[src/rtl/obi_cfg_arbiter_if.sv]
// obi_cfg_arbiter_if: bus bundle around the config-register arbiter.
// m_* : NUM_REQ requesting OBI masters (request fields packed per master, response shared)
// s_* : the single OBI slave port of the config register block
// timeout_o : watchdog pulse
// modport master : the arbiter view (consumes master requests, drives the slave port as its master)
// modport slave  : the surrounding system view (requesting masters plus the config register block)
interface obi_cfg_arbiter_if #(parameter int NUM_REQ = 2);
  logic [NUM_REQ-1:0]    m_req_i;
  logic [NUM_REQ-1:0]    m_we_i;
  logic [4*NUM_REQ-1:0]  m_be_i;
  logic [32*NUM_REQ-1:0] m_addr_i;
  logic [32*NUM_REQ-1:0] m_wdata_i;
  logic [NUM_REQ-1:0]    m_gnt_o;
  logic [NUM_REQ-1:0]    m_rvalid_o;
  logic [31:0]           m_rdata_o;
  logic                  m_err_o;
  logic                  s_req_o;
  logic                  s_we_o;
  logic [3:0]            s_be_o;
  logic [31:0]           s_addr_o;
  logic [31:0]           s_wdata_o;
  logic                  s_gnt_i;
  logic                  s_rvalid_i;
  logic [31:0]           s_rdata_i;
  logic                  timeout_o;
  modport master (
    input  m_req_i, m_we_i, m_be_i, m_addr_i, m_wdata_i, s_gnt_i, s_rvalid_i, s_rdata_i,
    output m_gnt_o, m_rvalid_o, m_rdata_o, m_err_o, s_req_o, s_we_o, s_be_o, s_addr_o, s_wdata_o, timeout_o
  );
  modport slave (
    output m_req_i, m_we_i, m_be_i, m_addr_i, m_wdata_i, s_gnt_i, s_rvalid_i, s_rdata_i,
    input  m_gnt_o, m_rvalid_o, m_rdata_o, m_err_o, s_req_o, s_we_o, s_be_o, s_addr_o, s_wdata_o, timeout_o
  );
endinterface

[src/rtl/obi_cfg_arbiter.sv]
// obi_cfg_arbiter: round-robin sharing of the config-block OBI slave port among NUM_REQ masters,
// one outstanding transaction, watchdog-forced error response.
// clk_i, rst_ni : clock, asynchronous active-low reset
// bus           : obi_cfg_arbiter_if.master (master requests in, slave port out, responses routed back)
module obi_cfg_arbiter #(
  parameter int          NUM_REQ     = 2,
  parameter int          TIMEOUT_CYC = 64,
  parameter logic [31:0] ERR_RDATA   = 32'hDEAD_BEEF
) (
  input logic                clk_i,
  input logic                rst_ni,
  obi_cfg_arbiter_if.master  bus
);
  localparam int PW = NUM_REQ > 1 ? $clog2(NUM_REQ) : 1;
  localparam int WW = TIMEOUT_CYC > 1 ? $clog2(TIMEOUT_CYC) : 1;
  typedef enum logic [1:0] {ARB, HOLD, WAIT_RSP} state_e;
  state_e        state_q, state_d;
  logic [PW-1:0] prio_q, prio_d, owner_q, owner_d, win, idx, sel;
  logic [WW-1:0] wdog_q, wdog_d;
  logic          found, act, take, rsp, to;
  always_comb begin
    found = 1'b0;
    win = prio_q;
    idx = '0;
    // first requester at or above prio_q, wrapping modulo NUM_REQ
    for (int i = 0; i < NUM_REQ; i++) begin
      idx = PW'((int'(prio_q) + i) % NUM_REQ);
      if (!found && bus.m_req_i[idx]) begin
        found = 1'b1;
        win = idx;
      end
    end
    sel = state_q == ARB ? win : owner_q;
    // HOLD stays locked to owner; a dropped owner request stops driving the slave
    act = state_q == ARB ? found : state_q == HOLD ? bus.m_req_i[owner_q] : 1'b0;
    take = act && bus.s_gnt_i;
    rsp = state_q == WAIT_RSP && bus.s_rvalid_i;
    to = state_q == WAIT_RSP && !bus.s_rvalid_i && wdog_q == WW'(TIMEOUT_CYC - 1);
    bus.s_req_o = act;
    bus.s_we_o = 1'b0;
    bus.s_be_o = '0;
    bus.s_addr_o = '0;
    bus.s_wdata_o = '0;
    for (int k = 0; k < NUM_REQ; k++) begin
      if (act && sel == PW'(k)) begin
        bus.s_we_o = bus.m_we_i[k];
        bus.s_be_o = bus.m_be_i[4*k +: 4];
        bus.s_addr_o = bus.m_addr_i[32*k +: 32];
        bus.s_wdata_o = bus.m_wdata_i[32*k +: 32];
      end
    end
    bus.m_gnt_o = take ? NUM_REQ'(1) << sel : '0;
    bus.m_rvalid_o = (rsp || to) ? NUM_REQ'(1) << owner_q : '0;
    bus.m_rdata_o = rsp ? bus.s_rdata_i : to ? ERR_RDATA : '0;
    bus.m_err_o = to;
    bus.timeout_o = to;
    state_d = state_q;
    prio_d = prio_q;
    owner_d = owner_q;
    wdog_d = wdog_q;
    case (state_q)
      ARB: if (found) begin
        owner_d = win;
        wdog_d = '0;
        state_d = take ? WAIT_RSP : HOLD;
      end
      HOLD: begin
        wdog_d = '0;
        state_d = !bus.m_req_i[owner_q] ? ARB : take ? WAIT_RSP : HOLD;
      end
      WAIT_RSP: begin
        wdog_d = wdog_q + 1'b1;
        if (rsp || to) begin
          state_d = ARB;
          prio_d = PW'((int'(owner_q) + 1) % NUM_REQ);
        end
      end
      default: state_d = ARB;
    endcase
  end
  always_ff @(posedge clk_i or negedge rst_ni) begin
    if (!rst_ni) begin
      state_q <= ARB;
      prio_q <= '0;
      owner_q <= '0;
      wdog_q <= '0;
    end else begin
      state_q <= state_d;
      prio_q <= prio_d;
      owner_q <= owner_d;
      wdog_q <= wdog_d;
    end
  end
endmodule

[src/flat_wrapper.sv]
// flat-port wrapper written by rule: the top's interface ports become plain ports
module obi_cfg_arbiter_flat 
#(
  parameter int          NUM_REQ     = 2,
  parameter int          TIMEOUT_CYC = 64,
  parameter logic [31:0] ERR_RDATA   = 32'hDEAD_BEEF
)
  (clk_i, rst_ni, bus_m_req_i, bus_m_we_i, bus_m_be_i, bus_m_addr_i, bus_m_wdata_i, bus_s_gnt_i, bus_s_rvalid_i, bus_s_rdata_i, bus_m_gnt_o, bus_m_rvalid_o, bus_m_rdata_o, bus_m_err_o, bus_s_req_o, bus_s_we_o, bus_s_be_o, bus_s_addr_o, bus_s_wdata_o, bus_timeout_o);
  obi_cfg_arbiter_if #(.NUM_REQ(NUM_REQ)) bus_i ();
  input logic clk_i;
  input logic rst_ni;
  input wire logic [$bits(bus_i.m_req_i)-1:0] bus_m_req_i;
  input wire logic [$bits(bus_i.m_we_i)-1:0] bus_m_we_i;
  input wire logic [$bits(bus_i.m_be_i)-1:0] bus_m_be_i;
  input wire logic [$bits(bus_i.m_addr_i)-1:0] bus_m_addr_i;
  input wire logic [$bits(bus_i.m_wdata_i)-1:0] bus_m_wdata_i;
  input wire logic [$bits(bus_i.s_gnt_i)-1:0] bus_s_gnt_i;
  input wire logic [$bits(bus_i.s_rvalid_i)-1:0] bus_s_rvalid_i;
  input wire logic [$bits(bus_i.s_rdata_i)-1:0] bus_s_rdata_i;
  output wire logic [$bits(bus_i.m_gnt_o)-1:0] bus_m_gnt_o;
  output wire logic [$bits(bus_i.m_rvalid_o)-1:0] bus_m_rvalid_o;
  output wire logic [$bits(bus_i.m_rdata_o)-1:0] bus_m_rdata_o;
  output wire logic [$bits(bus_i.m_err_o)-1:0] bus_m_err_o;
  output wire logic [$bits(bus_i.s_req_o)-1:0] bus_s_req_o;
  output wire logic [$bits(bus_i.s_we_o)-1:0] bus_s_we_o;
  output wire logic [$bits(bus_i.s_be_o)-1:0] bus_s_be_o;
  output wire logic [$bits(bus_i.s_addr_o)-1:0] bus_s_addr_o;
  output wire logic [$bits(bus_i.s_wdata_o)-1:0] bus_s_wdata_o;
  output wire logic [$bits(bus_i.timeout_o)-1:0] bus_timeout_o;
  assign bus_i.m_req_i = bus_m_req_i;
  assign bus_i.m_we_i = bus_m_we_i;
  assign bus_i.m_be_i = bus_m_be_i;
  assign bus_i.m_addr_i = bus_m_addr_i;
  assign bus_i.m_wdata_i = bus_m_wdata_i;
  assign bus_i.s_gnt_i = bus_s_gnt_i;
  assign bus_i.s_rvalid_i = bus_s_rvalid_i;
  assign bus_i.s_rdata_i = bus_s_rdata_i;
  assign bus_m_gnt_o = bus_i.m_gnt_o;
  assign bus_m_rvalid_o = bus_i.m_rvalid_o;
  assign bus_m_rdata_o = bus_i.m_rdata_o;
  assign bus_m_err_o = bus_i.m_err_o;
  assign bus_s_req_o = bus_i.s_req_o;
  assign bus_s_we_o = bus_i.s_we_o;
  assign bus_s_be_o = bus_i.s_be_o;
  assign bus_s_addr_o = bus_i.s_addr_o;
  assign bus_s_wdata_o = bus_i.s_wdata_o;
  assign bus_timeout_o = bus_i.timeout_o;
  obi_cfg_arbiter #(.NUM_REQ(NUM_REQ), .TIMEOUT_CYC(TIMEOUT_CYC), .ERR_RDATA(ERR_RDATA)) u_core (.clk_i(clk_i), .rst_ni(rst_ni), .bus(bus_i));
endmodule
[config.mk]
export PLATFORM = asap7
export DESIGN_NAME = obi_cfg_arbiter_flat
export DESIGN_NICKNAME = d
export VERILOG_FILES = /design/src/rtl/obi_cfg_arbiter_if.sv /design/src/rtl/obi_cfg_arbiter.sv /design/src/flat_wrapper.sv
export SDC_FILE = /design/constraint.sdc
export NUM_CORES = 1
export LEC_CHECK = 0
export BUFFER_PORTS_ARGS = -buffer_cell BUFx2_ASAP7_75t_R
export CORE_AREA = 1 1 10 10.2
export CORNER = TC
export DETAILED_ROUTE_END_ITERATION = 10
export DIE_AREA = 0 0 11 11.2
export GPL_TIMING_DRIVEN = 0
export PLACE_DENSITY = 0.92
export SLEW_MARGIN = 25
export SYNTH_ARGS = -nofsm -noshare
export SYNTH_HDL_FRONTEND = slang
export SYNTH_SLANG_ARGS = --single-unit
[constraint.sdc]
# times in ps, capacitances in fF
create_clock -name clk_i -period 264 [get_ports clk_i]
set_input_delay 26.4 -clock clk_i [delete_from_list [all_inputs] [get_ports clk_i]]
set_output_delay 26.4 -clock clk_i [all_outputs]
set_load 1 [all_outputs]
[asap7_excerpts/config.mk]
# Excerpt of asap7/config.mk
# A value set with ?= is a default, which the design's own settings replace.
export DONT_USE_CELLS          = *x1p*_ASAP7* *xp*_ASAP7*
export DONT_USE_CELLS          += SDF* ICG*
export IO_PLACER_H             ?= M4
export IO_PLACER_V             ?= M5
export MIN_ROUTING_LAYER       ?= M2
export MIN_CLK_ROUTING_LAYER   ?= M4
export MAX_ROUTING_LAYER       ?= M7
[asap7_excerpts/tech.lef]
# Excerpt of asap7/lef/asap7_tech_1x_201209.lef
LAYER M1
  TYPE ROUTING ;
  DIRECTION VERTICAL ;
  PITCH 0.036 ;
  WIDTH 0.018 ;
END M1
LAYER M2
  TYPE ROUTING ;
  DIRECTION HORIZONTAL ;
  WIDTH 0.018 ;
  PITCH 0.045 0.036 ;
END M2
LAYER M3
  TYPE ROUTING ;
  DIRECTION VERTICAL ;
  PITCH 0.036 ;
  WIDTH 0.018 ;
END M3
LAYER M4
  TYPE ROUTING ;
  DIRECTION HORIZONTAL ;
  PITCH 0.048 ;
  WIDTH 0.024 ;
END M4
LAYER M5
  TYPE ROUTING ;
  DIRECTION VERTICAL ;
  PITCH 0.048 ;
  WIDTH 0.024 ;
END M5
LAYER M6
  TYPE ROUTING ;
  DIRECTION HORIZONTAL ;
  PITCH 0.064 ;
  WIDTH 0.032 ;
END M6
LAYER M7
  TYPE ROUTING ;
  DIRECTION VERTICAL ;
  PITCH 0.064 ;
  WIDTH 0.032 ;
  TYPE ROUTING ;
  DIRECTION VERTICAL ;
END M7
# Excerpt of asap7/lef/asap7sc7p5t_28_R_1x_220121a.lef
SITE asap7sc7p5t
  CLASS CORE ;
  SIZE 0.054 BY 0.270 ;
END asap7sc7p5t
[asap7_excerpts/setRC.tcl]
# Excerpt of asap7/setRC.tcl
# kohm/um and fF/um, for estimates until the routed wires are extracted.
set_layer_rc -layer M2 -resistance 4.62311E-02 -capacitance 1.84542E-01
set_layer_rc -layer M3 -resistance 3.63251E-02 -capacitance 1.53955E-01
set_layer_rc -layer M4 -resistance 2.03083E-02 -capacitance 1.89434E-01
set_layer_rc -layer M5 -resistance 1.93005E-02 -capacitance 1.71593E-01
set_layer_rc -layer M6 -resistance 1.18619E-02 -capacitance 1.76146E-01
set_layer_rc -layer M7 -resistance 1.25311E-02 -capacitance 1.47030E-01
set_wire_rc -signal -resistance 3.23151E-02 -capacitance 1.73323E-01
set_wire_rc -clock -resistance 5.13971E-02 -capacitance 1.44549E-01
[asap7_excerpts/cells.lib]
/* Excerpt of the cell library that the flow read, with its values unchanged. Cells: for some kinds
   of gate, the type with the most total area after synthesis of the first run. It also covers part
   of the worst setup path after synthesis of the first run. Some of that path's arcs have their
   delay table, with only the index points near the path's slews and loads. Further tables are
   examples, with their first few index points only. Units and nominal conditions, the same in each
   file, are given once. Other cells, attributes and tables are omitted. */
/* asap7/lib/NLDM/asap7sc7p5t_AO_RVT_TT_nldm_211120.lib.gz */
library (asap7sc7p5t_AO_RVT_TT_nldm_211120) {
  delay_model : table_lookup;
  capacitive_load_unit (1,ff);
  leakage_power_unit : "1pW";
  time_unit : "1ps";
  voltage_unit : "1V";
  input_threshold_pct_fall : 50;
  input_threshold_pct_rise : 50;
  nom_temperature : 25;
  nom_voltage : 0.7;
  output_threshold_pct_fall : 50;
  output_threshold_pct_rise : 50;
  slew_lower_threshold_pct_fall : 10;
  slew_lower_threshold_pct_rise : 10;
  slew_upper_threshold_pct_fall : 90;
  slew_upper_threshold_pct_rise : 90;
  operating_conditions (PVT_0P7V_25C) {
    process : 1;
    temperature : 25;
    voltage : 0.7;
  }
  power_lut_template (power_template_7x7_x1) {
    variable_1 : input_transition_time;
    variable_2 : total_output_net_capacitance;
  }
  cell (AO22x2_ASAP7_75t_R) {
    area : 0.1458;
    leakage_power () {
      value : 189.949;
    }
    pin (Y) {
      direction : output;
      function : "(A1 * A2) + (B1 * B2)";
      internal_power () {
        related_pin : "B2";
        when : "(!A1 * !A2 * B1)";
        rise_power (power_template_7x7_x1) {
          index_1 ("5, 10, 20");
          index_2 ("1.44, 2.88");
          values ( \
            "0.166602, 0.174744", \
            "0.162717, 0.170307", \
            "0.15372, 0.161137" \
          );
        }
      }
    }
    pin (A1) {
      direction : input;
      capacitance : 0.510194;
      rise_capacitance : 0.510194;
      fall_capacitance : 0.509148;
    }
    pin (A2) {
      direction : input;
      capacitance : 0.558678;
      rise_capacitance : 0.552116;
      fall_capacitance : 0.558678;
    }
    pin (B1) {
      direction : input;
      capacitance : 0.546109;
      rise_capacitance : 0.546109;
      fall_capacitance : 0.537744;
    }
    pin (B2) {
      direction : input;
      capacitance : 0.584891;
      rise_capacitance : 0.584861;
      fall_capacitance : 0.584891;
    }
  }
}
/* asap7/lib/NLDM/asap7sc7p5t_INVBUF_RVT_TT_nldm_220122.lib.gz */
library (asap7sc7p5t_INVBUF_RVT_TT_nldm_211120) {
  lu_table_template (delay_template_7x7_x1) {
    variable_1 : input_net_transition;
    variable_2 : total_output_net_capacitance;
  }
  cell (BUFx12f_ASAP7_75t_R) {
    area : 0.26244;
    pin (Y) {
      direction : output;
      function : "A";
      timing () {
        related_pin : "A";
        timing_sense : positive_unate;
        timing_type : combinational;
        cell_rise (delay_template_7x7_x1) {
          index_1 ("20, 40, 80");
          index_2 ("5.76, 11.52");
          values ( \
            "20.194, 22.7676", \
            "25.062, 27.7024", \
            "31.7529, 34.5034" \
          );
        }
      }
    }
    pin (A) {
      direction : input;
      capacitance : 2.34288;
      rise_capacitance : 2.34288;
      fall_capacitance : 2.34141;
    }
  }
  cell (BUFx6f_ASAP7_75t_R) {
    area : 0.1458;
    leakage_power () {
      value : 409.272;
    }
    pin (Y) {
      direction : output;
      function : "A";
    }
    pin (A) {
      direction : input;
      capacitance : 1.20287;
      rise_capacitance : 1.20169;
      fall_capacitance : 1.20287;
    }
  }
}
/* asap7/lib/NLDM/asap7sc7p5t_OA_RVT_TT_nldm_211120.lib.gz */
library (asap7sc7p5t_OA_RVT_TT_nldm_211120) {
  lu_table_template (delay_template_7x7_x1) {
    variable_1 : input_net_transition;
    variable_2 : total_output_net_capacitance;
  }
  cell (OA21x2_ASAP7_75t_R) {
    area : 0.10206;
    leakage_power () {
      value : 177.822;
    }
    pin (Y) {
      direction : output;
      function : "(A1 * B) + (A2 * B)";
      timing () {
        related_pin : "A1";
        timing_sense : positive_unate;
        timing_type : combinational;
        cell_rise (delay_template_7x7_x1) {
          index_1 ("5, 10, 20");
          index_2 ("1.44, 2.88");
          values ( \
            "21.0349, 24.7127", \
            "22.5516, 26.2269", \
            "25.8528, 29.4723" \
          );
        }
      }
    }
    pin (A1) {
      direction : input;
      capacitance : 0.554684;
      rise_capacitance : 0.547145;
      fall_capacitance : 0.554684;
    }
    pin (A2) {
      direction : input;
      capacitance : 0.584891;
      rise_capacitance : 0.583924;
      fall_capacitance : 0.584891;
    }
    pin (B) {
      direction : input;
      capacitance : 0.572654;
      rise_capacitance : 0.572654;
      fall_capacitance : 0.565111;
    }
  }
}
/* asap7/lib/NLDM/asap7sc7p5t_SEQ_RVT_TT_nldm_220123.lib */
library (asap7sc7p5t_SEQ_RVT_TT_nldm_220123) {
  lu_table_template (delay_template_7x7) {
    variable_1 : input_net_transition;
    variable_2 : total_output_net_capacitance;
  }
  power_lut_template (passive_power_template_7x1) {
    variable_1 : input_transition_time;
  }
  cell (DFFASRHQNx1_ASAP7_75t_R) {
    area : 0.37908;
    leakage_power () {
      value : 288.555;
    }
    pin (QN) {
      direction : output;
      function : "IQN";
      timing () {
        related_pin : "CLK";
        timing_sense : non_unate;
        timing_type : rising_edge;
        cell_fall (delay_template_7x7) {
          index_1 ("5, 10");
          index_2 ("1.44, 2.88, 5.76");
          values ( \
            "58.133, 67.2161, 80.6453", \
            "59.8579, 68.9454, 82.3745" \
          );
        }
      }
    }
    pin (CLK) {
      direction : input;
      capacitance : 0.462899;
      rise_capacitance : 0.462899;
      fall_capacitance : 0.461096;
      internal_power () {
        when : "(!D * !RESETN * !SETN * !QN)";
        rise_power (passive_power_template_7x1) {
          index_1 ("5, 10, 20");
          values ( \
            "0.267014, 0.264108, 0.259228" \
          );
        }
      }
    }
    pin (D) {
      direction : input;
      capacitance : 0.561679;
      rise_capacitance : 0.561679;
      fall_capacitance : 0.558755;
    }
    pin (RESETN) {
      direction : input;
      capacitance : 0.73979;
      rise_capacitance : 0.73979;
      fall_capacitance : 0.737324;
    }
    pin (SETN) {
      direction : input;
      capacitance : 1.07945;
      rise_capacitance : 1.07724;
      fall_capacitance : 1.07945;
    }
    ff (IQN,IQNN) {
      clear : "!SETN";
      clocked_on : "CLK";
      next_state : "!D";
      preset : "!RESETN";
    }
  }
}
/* asap7/lib/NLDM/asap7sc7p5t_SIMPLE_RVT_TT_nldm_211120.lib.gz */
library (asap7sc7p5t_SIMPLE_RVT_TT_nldm_211120) {
  lu_table_template (delay_template_7x7_x1) {
    variable_1 : input_net_transition;
    variable_2 : total_output_net_capacitance;
  }
  cell (AND2x2_ASAP7_75t_R) {
    area : 0.08748;
    leakage_power () {
      value : 149.786;
    }
    pin (Y) {
      direction : output;
      function : "(A * B)";
    }
    pin (A) {
      direction : input;
      capacitance : 0.483326;
      rise_capacitance : 0.483326;
      fall_capacitance : 0.470103;
    }
    pin (B) {
      direction : input;
      capacitance : 0.526322;
      rise_capacitance : 0.526025;
      fall_capacitance : 0.526322;
    }
  }
  cell (AND2x4_ASAP7_75t_R) {
    area : 0.1458;
    pin (Y) {
      direction : output;
      function : "(A * B)";
      timing () {
        related_pin : "B";
        timing_sense : positive_unate;
        timing_type : combinational;
        cell_rise (delay_template_7x7_x1) {
          index_1 ("20, 40");
          index_2 ("5.76, 11.52");
          values ( \
            "26.9482, 33.2286", \
            "31.9331, 38.3142" \
          );
        }
      }
    }
    pin (A) {
      direction : input;
      capacitance : 1.02282;
      rise_capacitance : 1.02282;
      fall_capacitance : 1.00014;
    }
    pin (B) {
      direction : input;
      capacitance : 0.986417;
      rise_capacitance : 0.98545;
      fall_capacitance : 0.986417;
    }
  }
  cell (NOR2x2_ASAP7_75t_R) {
    area : 0.1458;
    pin (Y) {
      direction : output;
      function : "(!A * !B)";
      timing () {
        related_pin : "B";
        timing_sense : negative_unate;
        timing_type : combinational;
        cell_rise (delay_template_7x7_x1) {
          index_1 ("10, 20, 40");
          index_2 ("1.44, 2.88, 5.76");
          values ( \
            "9.89096, 12.8734, 18.6496", \
            "12.4282, 16.01, 21.7877", \
            "15.8227, 20.4957, 27.949" \
          );
        }
      }
    }
    pin (A) {
      direction : input;
      capacitance : 1.93079;
      rise_capacitance : 1.86264;
      fall_capacitance : 1.93079;
    }
    pin (B) {
      direction : input;
      capacitance : 2.05083;
      rise_capacitance : 2.05083;
      fall_capacitance : 2.04352;
    }
  }
  cell (OR5x1_ASAP7_75t_R) {
    area : 0.11664;
    pin (Y) {
      direction : output;
      function : "(A) + (B) + (C) + (D) + (E)";
      timing () {
        related_pin : "A";
        timing_sense : positive_unate;
        timing_type : combinational;
        cell_fall (delay_template_7x7_x1) {
          index_1 ("40, 80");
          index_2 ("2.88, 5.76");
          values ( \
            "56.6735, 68.7139", \
            "66.1094, 78.1715" \
          );
        }
      }
    }
    pin (A) {
      direction : input;
      capacitance : 0.516661;
      rise_capacitance : 0.516661;
      fall_capacitance : 0.515297;
    }
    pin (B) {
      direction : input;
      capacitance : 0.469667;
      rise_capacitance : 0.458156;
      fall_capacitance : 0.469667;
    }
    pin (C) {
      direction : input;
      capacitance : 0.468006;
      rise_capacitance : 0.456165;
      fall_capacitance : 0.468006;
    }
    pin (D) {
      direction : input;
      capacitance : 0.468636;
      rise_capacitance : 0.457041;
      fall_capacitance : 0.468636;
    }
    pin (E) {
      direction : input;
      capacitance : 0.505944;
      rise_capacitance : 0.493509;
      fall_capacitance : 0.505944;
    }
  }
}
; The excerpt's cells in the synthesized netlist of the first run
[synth_cell_usage]
columns = cell_type, count, total_area_um2
row1 = AO22x2, 69, 10.060
row2 = DFFASRHQNx1, 10, 3.791
row3 = OA21x2, 30, 3.062
row4 = AND2x2, 29, 2.537
row5 = BUFx6f, 8, 1.166
row6 = BUFx12f, 2, 0.525
row7 = AND2x4, 1, 0.146
row8 = NOR2x2, 1, 0.146
row9 = OR5x1, 1, 0.117
row10 = types not in the excerpt (18), 71, 6.022
row11 = all cells, 222, 27.571

; Worst setup path after synthesis of the first run, arc by arc
; No wires, ideal clock.
[synth_launch]
path_type = flip-flop to output port
launch_clk_at_ps = 0.0
[synth_path_arcs]
columns = cell_type, arc, edge_in_out, input_transition_ps, fanout, load_cap_fF, arc_delay_ps, out_arrival_ps
row1 = DFFASRHQNx1, CLK->QN, rise->fall, 0.0, 7, 4.76, 74.3, 74.3
row2 = OR5x1, A->Y, fall->fall, 50.1, 4, 3.73, 62.6, 136.9
row3 = NOR2x2, B->Y, fall->rise, 37.3, 3, 2.06, 17.3, 154.2
row4 = AND2x4, B->Y, rise->rise, 21.1, 6, 6.87, 28.4, 182.6
row5 = BUFx12f, A->Y, rise->rise, 20.3, 10, 5.47, 20.1, 202.8
row6 = OA21x2, A1->Y, rise->rise, 9.4, 1, 1.00, 21.2, 224.0
[synth_path_end]
t_arrival_ps = 224.0
required_ps = 237.6
setup_slack_ps = 13.6

==> impl_metrics.prom, run 1 <==
# TYPE chip_impl_metric gauge
chip_impl_info{name="status",value="complete, but fails checks"} 1
chip_impl_info{name="failing_checks",value="negative setup slack"} 1
chip_impl_metric{name="cts.path.max_buffers",unit=""} 2
chip_impl_metric{name="synthesis.instances",unit=""} 222
chip_impl_metric{name="ant_nets",unit=""} 0
chip_impl_metric{name="post_drt_wl_per_cell",unit="µm"} 2.37
chip_impl_metric{name="report.final.slew_viol_count",unit=""} 0
chip_impl_info{name="setup_repair_after_global_routing_missed_its_margin",value="yes"} 1
chip_impl_metric{name="swShare",unit=""} 0.358
chip_impl_info{name="synth_area_leaders",value="AO22x2_ASAP7_75t_R (36%), DFFASRHQNx1_ASAP7_75t_R (14%), OA21x2_ASAP7_75t_R (11%)"} 1
chip_impl_metric{name="final_cell_count_no_fill",unit=""} 615
chip_impl_info{name="yosys-top-cells-count",value="AO22x2_ASAP7_75t_R (69), OA21x2_ASAP7_75t_R (30), AND2x2_ASAP7_75t_R (29), BUFx2_ASAP7_75t_R (15)"} 1
chip_impl_metric{name="clkSlewWorstSetupHoldPaths",unit="ps"} 21
chip_impl_metric{name="first_global_vias",unit=""} 3919
chip_impl_metric{name="power_per_cell_area",unit="mW/mm²"} 11600
chip_impl_metric{name="global_route.usage.total",unit=""} 0.136
chip_impl_metric{name="cts_made_buffers",unit=""} 3
chip_impl_info{name="worstSetupPathType",value="reg -> out"} 1
chip_impl_metric{name="die_area",unit="µm²"} 123
chip_impl_metric{name="worst-slew-pin-transition",unit="ps"} 55.0
chip_impl_metric{name="die_x",unit="µm"} 11
chip_impl_metric{name="detail_route.first_pass.iterations",unit=""} 3
chip_impl_metric{name="floorplan.die.height",unit="µm"} 11.2
chip_impl_info{name="cp-start-kind",value="flip-flop"} 1
chip_impl_info{name="r2r-end",value="u_core.wdog_q[2]"} 1
chip_impl_metric{name="critical_path.max_fanout",unit=""} 10
chip_impl_metric{name="placed_cells_incl_taps",unit=""} 580
chip_impl_metric{name="timing.reg2reg.worst_path_depth",unit=""} 7
chip_impl_info{name="endpoint_kind",value="primary output"} 1
chip_impl_metric{name="wire_length_of_the_first_global_routing_pass",unit="mm"} 2.11
chip_impl_metric{name="initialDrtViolationCount",unit=""} 78
chip_impl_metric{name="io_pins",unit=""} 284
chip_impl_metric{name="p_leak",unit="nW"} 64.3
chip_impl_metric{name="clkPwrFrac",unit=""} 0.061
chip_impl_metric{name="yosysWarningCount",unit=""} 1
chip_impl_metric{name="drc",unit=""} 0
chip_impl_info{name="critPathLaunch",value="u_core.state_q[0]"} 1
chip_impl_metric{name="grt_remaining_overflow",unit=""} 0
chip_impl_metric{name="htree_num_levels",unit=""} 1
chip_impl_info{name="post-synth-top-area-cell",value="AO22x2_ASAP7_75t_R"} 1
chip_impl_metric{name="maxSlewHeadroom",unit=""} 0.828
chip_impl_metric{name="vias",unit=""} 4085
chip_impl_metric{name="placed_area",unit="µm²"} 50.5
chip_impl_metric{name="pre_cts_slack",unit="ps"} -16.2
chip_impl_metric{name="syn_to_final_growth",unit="%"} 110
chip_impl_metric{name="post_synth_instance_area",unit="µm²"} 27.6
chip_impl_metric{name="hpwl",unit="mm"} 1.14
chip_impl_info{name="worstHoldPathType",value="in -> async"} 1
chip_impl_metric{name="post-layout-total-power",unit="mW"} 0.674
chip_impl_metric{name="net-switching-power",unit="mW"} 0.241
chip_impl_metric{name="post_route_cells_drive_above_1_share",unit=""} 0.887
chip_impl_metric{name="fmax",unit="GHz"} 3.26
chip_impl_metric{name="tritoncts_num_sinks",unit=""} 10
chip_impl_metric{name="combinationalPowerShare",unit=""} 0.843
chip_impl_metric{name="yosysUniqueCellTypes",unit=""} 27
chip_impl_metric{name="worst_ep_arrival_time",unit="ps"} 280
chip_impl_metric{name="std_cell_rows",unit=""} 33
chip_impl_metric{name="grt_start_max_net_pins",unit=""} 11
chip_impl_info{name="synthMostInstantiatedCell",value="AO22x2_ASAP7_75t_R"} 1
chip_impl_info{name="reg2reg_from",value="u_core.state_q[0]"} 1
chip_impl_info{name="cts_tree",value="built"} 1
chip_impl_metric{name="cp_data_required_time",unit="ps"} 238
chip_impl_metric{name="ys_seq_area_frac",unit=""} 0.137
chip_impl_info{name="worstSetupEndpoint",value="bus_s_addr_o[2]"} 1
chip_impl_metric{name="seq_power_share",unit=""} 0.096
chip_impl_metric{name="fp.coreArea",unit="µm²"} 79.9
chip_impl_metric{name="timing.final.crit_period",unit="ps"} 307
chip_impl_metric{name="layout_worst_path_cycle_share",unit=""} 1.16
chip_impl_metric{name="syn_avg_cell_area",unit="µm²"} 0.124
chip_impl_metric{name="number_of_maximum_capacitance_violations",unit=""} 0
chip_impl_metric{name="synth_seq_cells",unit=""} 10
chip_impl_metric{name="finalHoldViolCount",unit=""} 0
chip_impl_metric{name="timing.clock.skew",unit="ps"} 2.29
chip_impl_metric{name="hold_slack",unit="ps"} 10.8
chip_impl_info{name="postSynth.topFlopCell",value="DFFASRHQNx1_ASAP7_75t_R"} 1
chip_impl_metric{name="cell_internal_power",unit="mW"} 0.433
chip_impl_metric{name="final-setup-viol-count",unit=""} 99
chip_impl_metric{name="post-synth-top-area-fraction",unit=""} 0.365
chip_impl_metric{name="start_util",unit=""} 0.345
chip_impl_metric{name="postLayoutCellArea",unit="µm²"} 57.9
chip_impl_metric{name="vdd_drop_max",unit="µV"} 3460
chip_impl_metric{name="via_per_inst",unit=""} 6.64
chip_impl_metric{name="gp_congestion",unit=""} 0.594
chip_impl_metric{name="drt-total-wl",unit="mm"} 1.46
chip_impl_metric{name="insertedDiodeCount",unit=""} 0
chip_impl_metric{name="numPortBuffers",unit=""} 283
chip_impl_info{name="ctsRootBufferMaster",value="BUFx2_ASAP7_75t_R"} 1
chip_impl_metric{name="r2r_slack",unit="ps"} 21
chip_impl_metric{name="total_number_of_nets_in_the_final_design",unit=""} 726
chip_impl_metric{name="synth_async_sr_flop_share",unit=""} 1.00
chip_impl_metric{name="clkLatencyLatePin",unit="ps"} 41
chip_impl_metric{name="fillers",unit=""} 372
chip_impl_metric{name="fin_ws",unit="ps"} -42.8
layout by cell type, fill, tap and decap left out:
master	synthesis	routed
BUFx2_ASAP7_75t_R	15	192
BUFx3_ASAP7_75t_R	1	118
AO22x2_ASAP7_75t_R	69	69
OA21x2_ASAP7_75t_R	30	31
AND2x2_ASAP7_75t_R	29	26
BUFx6f_ASAP7_75t_R	8	18
BUFx12f_ASAP7_75t_R	2	11
DFFASRHQNx1_ASAP7_75t_R	10	10
TIEHIx1_ASAP7_75t_R	1	10
AO21x1_ASAP7_75t_R	9	9
AND3x1_ASAP7_75t_R	10	9
INVx1_ASAP7_75t_R	8	6
NOR2x1_ASAP7_75t_R	5	4
OR2x2_ASAP7_75t_R	4	4
AND2x4_ASAP7_75t_R	1	4
OR3x1_ASAP7_75t_R	3	3
BUFx4f_ASAP7_75t_R	0	3
OAI21x1_ASAP7_75t_R	3	3
NOR2x2_ASAP7_75t_R	1	2
INVx2_ASAP7_75t_R	0	2
AOI211x1_ASAP7_75t_R	2	2
NAND2x1_ASAP7_75t_R	3	2
OA211x2_ASAP7_75t_R	2	2
INVx4_ASAP7_75t_R	1	1
AND4x2_ASAP7_75t_R	1	1
OR5x1_ASAP7_75t_R	1	1
AND3x4_ASAP7_75t_R	0	1
NAND2x2_ASAP7_75t_R	0	1
AO32x1_ASAP7_75t_R	1	1
AOI21x1_ASAP7_75t_R	1	1
AND4x1_ASAP7_75t_R	1	1
BUFx8_ASAP7_75t_R	0	1
what timing repair did:
action                                  4_1_cts  5_1_grt
endpoints found under the setup margin      107      107
cloned                                        8        0
gates resized for setup                     144       17
pin swaps                                    45       28
hold endpoints to repair                     10        0
setup buffers                                17        5
hold buffers                                  2        0
cell type report:
| type | count | area [µm²] | area share |
|---|---|---|---|
| multi-input cells | 177 | 20.9 | 0.362 |
| tie cells | 10 | 0.437 | 0.00755 |
| clock buffers | 4 | 0.394 | 0.00680 |
| repair buffers | 314 | 25.9 | 0.447 |
| flip-flops and latches | 10 | 3.79 | 0.0655 |
| plain buffers | 25 | 4.07 | 0.0702 |
| inverters | 9 | 0.467 | 0.00806 |
| well taps | 66 | 1.92 | 0.0332 |
worst min-delay path by stage:
stage	start	end	slack, ps	cells after the start
after CTS	rst_ni	u_core.wdog_q[3]	12	3
final	rst_ni	u_core.wdog_q[3]	11	3
after global routing	bus_s_gnt_i	u_core.state_q[1]	11	2
after detailed placement	rst_ni	u_core.wdog_q[3]	29	1
after global placement	rst_ni	u_core.wdog_q[4]	29	1
after floorplan	rst_ni	u_core.owner_q	5	0
metal layers:
metal / track usage / wire length [µm] / part of all wire / vias to the layer above
M7: 0 / 0 / 0 / -
M6: 0 / 0 / 0 / 0
M5: 0.0536 / 101 / 0.069 / 0
M4: 0.0919 / 255 / 0.18 / 128
M3: 0.268 / 657 / 0.45 / 458
M2: 0.252 / 441 / 0.30 / 2012
M1: - / - / - / 1487
critical path: stages, from the launching register on:
cell	delay, ps
DFFASRHQNx1_ASAP7_75t_R	62
BUFx6f_ASAP7_75t_R	24
INVx4_ASAP7_75t_R	7
OR3x1_ASAP7_75t_R	14
AND4x2_ASAP7_75t_R	41
BUFx12f_ASAP7_75t_R	27
BUFx12f_ASAP7_75t_R	21
AO22x2_ASAP7_75t_R	23
BUFx3_ASAP7_75t_R	17
stage by stage:
step,utilization,setup TNS (ps)
after global placement,0.633,-621
final,0.725,-3671
after floorplan,-,0
after CTS,0.711,-3497
after detailed placement,0.633,-725
after global routing,0.725,-4419
flip-flops by register name, summed over array words and instances (netlist names):
signal	cells
u_core.owner_q	1
u_core.prio_q	1
u_core.state_q	2
u_core.wdog_q	6
kinds of logic after synthesis:
family	Yosys count	synth area share
compound gates	117	0.547
simple gates	59	0.194
buf+inv	35	0.120
flops	10	0.137
other cells	1	0.00159
power by group through the flow:
stage          Combinational [mW]  Sequential [mW]  Clock [mW]
2_1_floorplan               0.248           0.0726           0
3_3_place_gp                0.412           0.0745           0
3_5_place_dp                0.417           0.0749           0
4_1_cts                     0.550           0.0644      0.0400
5_1_grt                     0.588           0.0655      0.0425
6_report                    0.568           0.0650      0.0408
No activity file was read; power rests on OpenSTA's default activity.
==> run 2, diff against run 1 <==
- ABC_AREA: unset -> 1
- CORE_AREA: 1 1 10 10.2 -> 1 1 11.4 11.6
- DIE_AREA: 0 0 11 11.2 -> 0 0 12.4 12.6
==> impl_metrics.prom, run 2 <==
# TYPE chip_impl_metric gauge
chip_impl_info{name="status",value="complete, but fails checks"} 1
chip_impl_info{name="failing_checks",value="negative setup slack"} 1
chip_impl_metric{name="p_leak",unit="nW"} 69.7
chip_impl_metric{name="synth_async_sr_flop_share",unit=""} 1.00
chip_impl_metric{name="largest_register_ffs",unit=""} 6
chip_impl_metric{name="gp_congestion",unit=""} 0.662
chip_impl_metric{name="power_per_cell_area",unit="mW/mm²"} 26000
chip_impl_metric{name="via_per_inst",unit=""} 6.33
chip_impl_metric{name="cts_made_buffers",unit=""} 3
chip_impl_metric{name="swShare",unit=""} 0.526
chip_impl_metric{name="seq_power_share",unit=""} 0.033
chip_impl_metric{name="finish.utilization",unit=""} 0.726
chip_impl_info{name="worstHoldPathType",value="in -> async"} 1
chip_impl_metric{name="yosysUniqueCellTypes",unit=""} 26
chip_impl_metric{name="post_drt_wl_per_cell",unit="µm"} 2.20
chip_impl_metric{name="number_of_maximum_capacitance_violations",unit=""} 0
chip_impl_metric{name="post-layout-total-power",unit="mW"} 2.01
chip_impl_metric{name="clkSlewWorstSetupHoldPaths",unit="ps"} 18
chip_impl_metric{name="std_cell_rows",unit=""} 38
chip_impl_info{name="critical_path.most_common_cell",value="BUFx6f_ASAP7_75t_R"} 1
chip_impl_metric{name="drc",unit=""} 0
chip_impl_metric{name="cell_internal_power",unit="mW"} 0.952
chip_impl_metric{name="die_x",unit="µm"} 12.4
chip_impl_metric{name="total_number_of_nets_in_the_final_design",unit=""} 861
chip_impl_metric{name="timing.critical_path.slowest_cell_delay",unit="ps"} 62
chip_impl_metric{name="net-switching-power",unit="mW"} 1.06
chip_impl_metric{name="ant_nets",unit=""} 0
chip_impl_metric{name="vdd_drop_max",unit="µV"} 13800
chip_impl_metric{name="yosysWarningCount",unit=""} 1
chip_impl_metric{name="syn_to_final_growth",unit="%"} 70.7
chip_impl_metric{name="fmax",unit="GHz"} 3.01
chip_impl_metric{name="hpwl",unit="mm"} 1.34
chip_impl_metric{name="critical_path.max_fanout",unit=""} 9
chip_impl_metric{name="tritoncts_num_sinks",unit=""} 10
chip_impl_info{name="post-synth-top-area-cell",value="NAND3x1_ASAP7_75t_R"} 1
chip_impl_info{name="layout.cells.most_common",value="BUFx2_ASAP7_75t_R"} 1
chip_impl_metric{name="drt-total-wl",unit="mm"} 1.67
chip_impl_metric{name="initialDrtViolationCount",unit=""} 108
chip_impl_metric{name="final-setup-viol-count",unit=""} 109
chip_impl_metric{name="timing.final.crit_period",unit="ps"} 332
chip_impl_metric{name="first_global_vias",unit=""} 4942
chip_impl_metric{name="worst_ep_arrival_time",unit="ps"} 305
chip_impl_metric{name="report.final.slew_viol_count",unit=""} 0
chip_impl_metric{name="cp_data_required_time",unit="ps"} 238
chip_impl_metric{name="grt_start_max_net_pins",unit=""} 15
chip_impl_info{name="setup_repair_after_global_routing_missed_its_margin",value="yes"} 1
chip_impl_info{name="synthMostInstantiatedCell",value="NAND3x1_ASAP7_75t_R"} 1
chip_impl_info{name="cp-start-kind",value="flip-flop"} 1
chip_impl_info{name="postSynth.topFlopCell",value="DFFASRHQNx1_ASAP7_75t_R"} 1
chip_impl_metric{name="maxSlewHeadroom",unit=""} 0.823
chip_impl_info{name="endpoint_kind",value="primary output"} 1
chip_impl_metric{name="finalSetupTns",unit="ps"} -5557
chip_impl_metric{name="post_route_cells_drive_above_1_share",unit=""} 0.565
chip_impl_metric{name="io_pins",unit=""} 284
chip_impl_metric{name="insertedDiodeCount",unit=""} 0
chip_impl_info{name="final_cell_mix",value="BUFx2_ASAP7_75t_R (281), NAND3x1_ASAP7_75t_R (129), NAND2x1_ASAP7_75t_R (76), BUFx3_ASAP7_75t_R (27)"} 1
chip_impl_metric{name="clkPwrFrac",unit=""} 0.013
chip_impl_metric{name="wire_length_of_the_first_global_routing_pass",unit="mm"} 2.43
chip_impl_info{name="synth_area_leaders",value="NAND3x1_ASAP7_75t_R (49%), NAND2x1_ASAP7_75t_R (15%), DFFASRHQNx1_ASAP7_75t_R (8.4%)"} 1
chip_impl_info{name="yosys-top-cells-count",value="NAND3x1_ASAP7_75t_R (139), NAND2x1_ASAP7_75t_R (79), AO21x1_ASAP7_75t_R (25), BUFx2_ASAP7_75t_R (14)"} 1
chip_impl_metric{name="start_util",unit=""} 0.425
chip_impl_info{name="registers.top_by_ff_count",value="u_core.wdog_q"} 1
chip_impl_metric{name="fillers",unit=""} 447
chip_impl_metric{name="synth_seq_cells",unit=""} 10
chip_impl_metric{name="numPortBuffers",unit=""} 282
chip_impl_metric{name="ys_seq_area_frac",unit=""} 0.0838
chip_impl_metric{name="timing.clock.skew",unit="ps"} 2.08
chip_impl_metric{name="detail_route.first_pass.iterations",unit=""} 4
chip_impl_info{name="worstSetupPathType",value="reg -> out"} 1
chip_impl_metric{name="cts.path.max_buffers",unit=""} 2
chip_impl_metric{name="post_synth_instance_area",unit="µm²"} 45.3
chip_impl_metric{name="synthesis.instances",unit=""} 357
chip_impl_metric{name="floorplan.die.height",unit="µm"} 12.6
chip_impl_metric{name="global_route.usage.total",unit=""} 0.118
chip_impl_metric{name="layout_worst_path_cycle_share",unit=""} 1.26
chip_impl_metric{name="clkLatencyLatePin",unit="ps"} 38
chip_impl_metric{name="syn_avg_cell_area",unit="µm²"} 0.127
chip_impl_info{name="ctsRootBufferMaster",value="BUFx2_ASAP7_75t_R"} 1
chip_impl_info{name="largest_registers",value="u_core.wdog_q: 6 flops, u_core.state_q: 2 flops"} 1
chip_impl_metric{name="fp.coreArea",unit="µm²"} 106
chip_impl_metric{name="pre_cts_slack",unit="ps"} -39.9
chip_impl_metric{name="worst-slew-pin-transition",unit="ps"} 56.6
chip_impl_metric{name="vias",unit=""} 4804
chip_impl_metric{name="htree_num_levels",unit=""} 1
chip_impl_metric{name="hold_slack",unit="ps"} 14.3
chip_impl_metric{name="post-synth-top-area-fraction",unit=""} 0.493
chip_impl_metric{name="die_area",unit="µm²"} 156
chip_impl_info{name="critical-path-slowest-cell",value="DFFASRHQNx1_ASAP7_75t_R"} 1
chip_impl_metric{name="finalHoldViolCount",unit=""} 0
chip_impl_info{name="critical_path.cell_chain",value="BUFx6f, NAND2x2, OR2x2, OAI21x1, BUFx6f, BUFx6f, BUFx12f, NAND3x1, NAND2x1, BUFx2"} 1
chip_impl_metric{name="fin_ws",unit="ps"} -67.7
chip_impl_metric{name="combinationalPowerShare",unit=""} 0.955
chip_impl_metric{name="grt_remaining_overflow",unit=""} 0
chip_impl_info{name="cts_tree",value="built"} 1
==> run 2: area by class of cell <==
class | instances | area (µm²) | area share
repair buffers | 315 | 25.5 | 0.330
inverters | 13 | 0.612 | 0.00793
multi-input cells | 293 | 38.1 | 0.494
well taps | 76 | 2.22 | 0.0287
flip-flops and latches | 10 | 3.79 | 0.0491
plain buffers | 39 | 6.39 | 0.0827
clock buffers | 3 | 0.219 | 0.00283
tie cells | 10 | 0.437 | 0.00566
==> run 2: worst max-delay path, delay by kind of cell (launching register included) <==
kind	cells	cell delay, ps
buffers and inverters	5	121
AND/OR/NAND/NOR	4	67
flip-flops	1	62
AO/OA/AOI/OAI	1	12
==> run 2: worst paths after layout <==
kind	from	to	slack (ps)	cells past startpoint
setup / recovery	u_core.state_q[0]	bus_s_addr_o[23]	-68	10
hold / removal	rst_ni	u_core.wdog_q[2]	14	3
setup reg to reg	u_core.state_q[0]	u_core.state_q[0]	-16	10
hold reg to reg	u_core.wdog_q[4]	u_core.wdog_q[4]	58	1
max in group asynchronous	rst_ni	u_core.prio_q	233	3
min in group clk_i	bus_s_gnt_i	u_core.state_q[1]	28	4
==> run 2: power groups by stage <==
stage,Combinational (mW),Clock [mW],Sequential [mW]
after floorplan,1.12,0,0.0673
after global placement,1.49,0,0.0682
after detailed placement,1.51,0,0.0691
after CTS,1.78,0.0256,0.0656
after global routing,1.98,0.0272,0.0667
final,1.92,0.0254,0.0656
==> run 2: layer usage <==
metal  up-vias  routed length [µm]  global-route usage
M1        1846                   -                   -
M2        2394                 484               0.230
M3         442                 778               0.233
M4         122                 278              0.0606
M5           0                 127              0.0577
M6           0                   0                   0
M7           -                   0                   0
==> run 2: cells by family after synthesis <==
kind of cell           count (synthesis)  synth area share
other                                  1          0.000966
buffers and inverters                 53             0.107
AO/OA/AOI/OAI                         42            0.0921
AND/OR/NAND/NOR                      249             0.709
XOR/XNOR                               2           0.00709
flip-flops                            10            0.0838
==> run 2: through the flow <==
stage / cells / cell area [µm²]
2_1_floorplan: 366 / 45.7
3_3_place_gp: 724 / 68.4
3_5_place_dp: 724 / 68.4
4_1_cts: 743 / 74.3
5_1_grt: 759 / 77.2
6_report: 759 / 77.2
==> run 2: repair_timing <==
| action | in CTS | in global routing |
|---|---|---|
| hold buffers | 1 | 1 |
| setup endpoints to repair | 108 | 110 |
| gates cloned | 5 | 9 |
| pin swaps | 5 | 4 |
| endpoints found under the hold margin | 10 | 10 |
| setup buffers | 11 | 6 |
| resized for setup | 87 | 28 |
==> run 3, diff against run 2 <==
- CTS_BUF_LIST: unset -> BUFx4_ASAP7_75t_R BUFx8_ASAP7_75t_R
==> impl_metrics.prom, run 3 (synthesis results as in run 2) <==
# TYPE chip_impl_metric gauge
chip_impl_info{name="status",value="complete, but fails checks"} 1
chip_impl_info{name="failing_checks",value="negative setup slack"} 1
chip_impl_metric{name="clkSlewWorstSetupHoldPaths",unit="ps"} 14
chip_impl_metric{name="finalSetupTns",unit="ps"} -6473
chip_impl_metric{name="maxSlewHeadroom",unit=""} 0.827
chip_impl_metric{name="insertedDiodeCount",unit=""} 0
chip_impl_metric{name="std_cell_rows",unit=""} 38
chip_impl_metric{name="detail_route.first_pass.iterations",unit=""} 4
chip_impl_metric{name="htree_num_levels",unit=""} 1
chip_impl_metric{name="total_number_of_nets_in_the_final_design",unit=""} 864
chip_impl_info{name="setup_repair_after_global_routing_missed_its_margin",value="yes"} 1
chip_impl_metric{name="first_global_vias",unit=""} 4957
chip_impl_metric{name="r2r_slack",unit="ps"} -16
chip_impl_metric{name="ant_nets",unit=""} 0
chip_impl_metric{name="numPortBuffers",unit=""} 282
chip_impl_metric{name="layout_worst_path_cycle_share",unit=""} 1.29
chip_impl_metric{name="wire_length_of_the_first_global_routing_pass",unit="mm"} 2.44
chip_impl_metric{name="worst_ep_arrival_time",unit="ps"} 313
chip_impl_metric{name="syn_to_final_growth",unit="%"} 76.6
chip_impl_metric{name="number_of_maximum_capacitance_violations",unit=""} 0
chip_impl_metric{name="grt_remaining_overflow",unit=""} 0
chip_impl_metric{name="fin_ws",unit="ps"} -75.9
chip_impl_info{name="largest_registers",value="u_core.wdog_q: 6 flops, u_core.state_q: 2 flops"} 1
chip_impl_metric{name="critical_path.max_fanout",unit=""} 6
chip_impl_metric{name="global_route.usage.total",unit=""} 0.119
chip_impl_info{name="worstHoldPathType",value="in -> async"} 1
chip_impl_metric{name="cts_made_buffers",unit=""} 3
chip_impl_info{name="ctsRootBufferMaster",value="BUFx4_ASAP7_75t_R"} 1
chip_impl_info{name="cp-start-kind",value="flip-flop"} 1
chip_impl_metric{name="placed_cells_incl_taps",unit=""} 724
chip_impl_metric{name="m3_wire_len",unit="µm"} 849
chip_impl_info{name="reg2reg_from",value="u_core.state_q[0]"} 1
chip_impl_metric{name="finalHoldViolCount",unit=""} 0
chip_impl_info{name="r2r-end",value="u_core.state_q[0]"} 1
chip_impl_metric{name="initialDrtViolationCount",unit=""} 95
chip_impl_metric{name="gp_congestion",unit=""} 0.662
chip_impl_metric{name="final_cell_count_no_fill",unit=""} 762
chip_impl_metric{name="pre_cts_slack",unit="ps"} -39.9
chip_impl_info{name="worstSetupPathType",value="reg -> out"} 1
chip_impl_metric{name="vias",unit=""} 4903
chip_impl_metric{name="hpwl",unit="mm"} 1.34
chip_impl_metric{name="start_util",unit=""} 0.425
chip_impl_metric{name="drc",unit=""} 0
chip_impl_info{name="endpoint_kind",value="primary output"} 1
chip_impl_metric{name="wire_length_the_detailed_router_placed_on_m2",unit="µm"} 518
chip_impl_metric{name="cp_data_required_time",unit="ps"} 238
chip_impl_metric{name="m4RoutedLength",unit="µm"} 267
chip_impl_metric{name="timing.clock.skew",unit="ps"} 1.35
chip_impl_metric{name="fp.coreArea",unit="µm²"} 106
chip_impl_metric{name="finish.utilization",unit=""} 0.752
chip_impl_metric{name="post-layout-total-power",unit="mW"} 2.13
chip_impl_metric{name="timing.final.crit_period",unit="ps"} 340
chip_impl_metric{name="drt-total-wl",unit="mm"} 1.76
chip_impl_metric{name="placed_area",unit="µm²"} 68.4
chip_impl_metric{name="vdd_drop_max",unit="µV"} 16300
chip_impl_metric{name="report.final.slew_viol_count",unit=""} 0
chip_impl_metric{name="floorplan.die.height",unit="µm"} 12.6
chip_impl_info{name="dr.max_layer_used",value="M5"} 1
chip_impl_metric{name="hold_slack",unit="ps"} 8.98
chip_impl_info{name="registers.top_by_ff_count",value="u_core.wdog_q"} 1
chip_impl_metric{name="grt_start_max_net_pins",unit=""} 11
chip_impl_info{name="final_cell_mix",value="BUFx2_ASAP7_75t_R (259), NAND3x1_ASAP7_75t_R (116), NAND2x1_ASAP7_75t_R (76), BUFx3_ASAP7_75t_R (44), BUFx6f_ASAP7_75t_R (27)"} 1
chip_impl_metric{name="final-setup-viol-count",unit=""} 109
chip_impl_metric{name="power_per_cell_area",unit="mW/mm²"} 26600
chip_impl_metric{name="post_drt_wl_per_cell",unit="µm"} 2.30
chip_impl_metric{name="die_area",unit="µm²"} 156
chip_impl_metric{name="io_pins",unit=""} 284
chip_impl_metric{name="post_route_cells_drive_above_1_share",unit=""} 0.587
chip_impl_metric{name="cts.path.max_buffers",unit=""} 2
chip_impl_metric{name="worst-slew-pin-transition",unit="ps"} 55.4
chip_impl_info{name="layout.cells.most_common",value="BUFx2_ASAP7_75t_R"} 1
chip_impl_metric{name="largest_register_ffs",unit=""} 6
chip_impl_metric{name="postLayoutCellArea",unit="µm²"} 79.9
chip_impl_metric{name="fmax",unit="GHz"} 2.94
chip_impl_metric{name="timing.reg2reg.worst_path_depth",unit=""} 10
chip_impl_metric{name="die_x",unit="µm"} 12.4
chip_impl_metric{name="clkLatencyLatePin",unit="ps"} 47
chip_impl_info{name="cts_tree",value="built"} 1
chip_impl_metric{name="via_per_inst",unit=""} 6.43
chip_impl_metric{name="p_leak",unit="nW"} 73.0
chip_impl_metric{name="tritoncts_num_sinks",unit=""} 10
==> run 3: cell types whose count changed in the layout (fill, tap and decap cells not counted), sizes merged <==
cell,delta
BUF,+3
==> run 3: power breakdown <==
group | switching, mW | internal, mW | leakage (nW) | total (mW)
clock network | 0.0138 | 0.0204 | 0.358 | 0.0342
logic | 1.09 | 0.935 | 71.0 | 2.03
registers | 0.0114 | 0.0542 | 1.59 | 0.0656
==> run 3: worst max path at each step <==
stage | start | endpoint | slack, ps
floorplan | u_core.prio_q | bus_s_addr_o[0] | 5
global placement | u_core.prio_q | bus_s_addr_o[12] | -34
detailed placement | u_core.prio_q | bus_s_wdata_o[20] | -40
CTS | u_core.state_q[0] | bus_s_addr_o[26] | -72
global route | u_core.state_q[0] | bus_s_wdata_o[5] | -87
finish | u_core.state_q[0] | bus_s_wdata_o[6] | -76
==> run 3: repair_timing <==
item	in CTS	in global routing
gates cloned	5	11
pin swaps	5	19
endpoints found under the hold margin	10	0
setup endpoints to repair	108	110
resized for setup	88	74
setup buffers	11	8
hold buffers	2	0
==> run 3: metal layers <==
| metal | GRT usage | vias to the layer above |
|---|---|---|
| M1 | - | 1838 |
| M2 | 0.232 | 2498 |
| M3 | 0.235 | 445 |
| M4 | 0.0611 | 122 |
| M5 | 0.0577 | 0 |
| M6 | 0 | 0 |
| M7 | 0 | - |
==> run 3: layout make-up <==
cell class	count	area, µm²
tie cells	10	0.437
well taps	76	2.22
fillers	436	26.4
clock buffers	3	0.306
flip-flops and latches	10	3.79
plain buffers	39	6.56
repair buffers	318	26.1
inverters	13	0.627
multi-input cells	293	39.9
==> run 3: worst max-delay path, stage by stage, from the launching register on <==
cell and delay [ps]:
DFFASRHQNx1_ASAP7_75t_R 61, BUFx6f_ASAP7_75t_R 26, NAND2x2_ASAP7_75t_R 14, OR2x2_ASAP7_75t_R 24
OAI21x1_ASAP7_75t_R 15, BUFx3_ASAP7_75t_R 28, BUFx12f_ASAP7_75t_R 24, BUFx12f_ASAP7_75t_R 19
NAND3x1_ASAP7_75t_R 19, NAND2x1_ASAP7_75t_R 12, BUFx2_ASAP7_75t_R 21
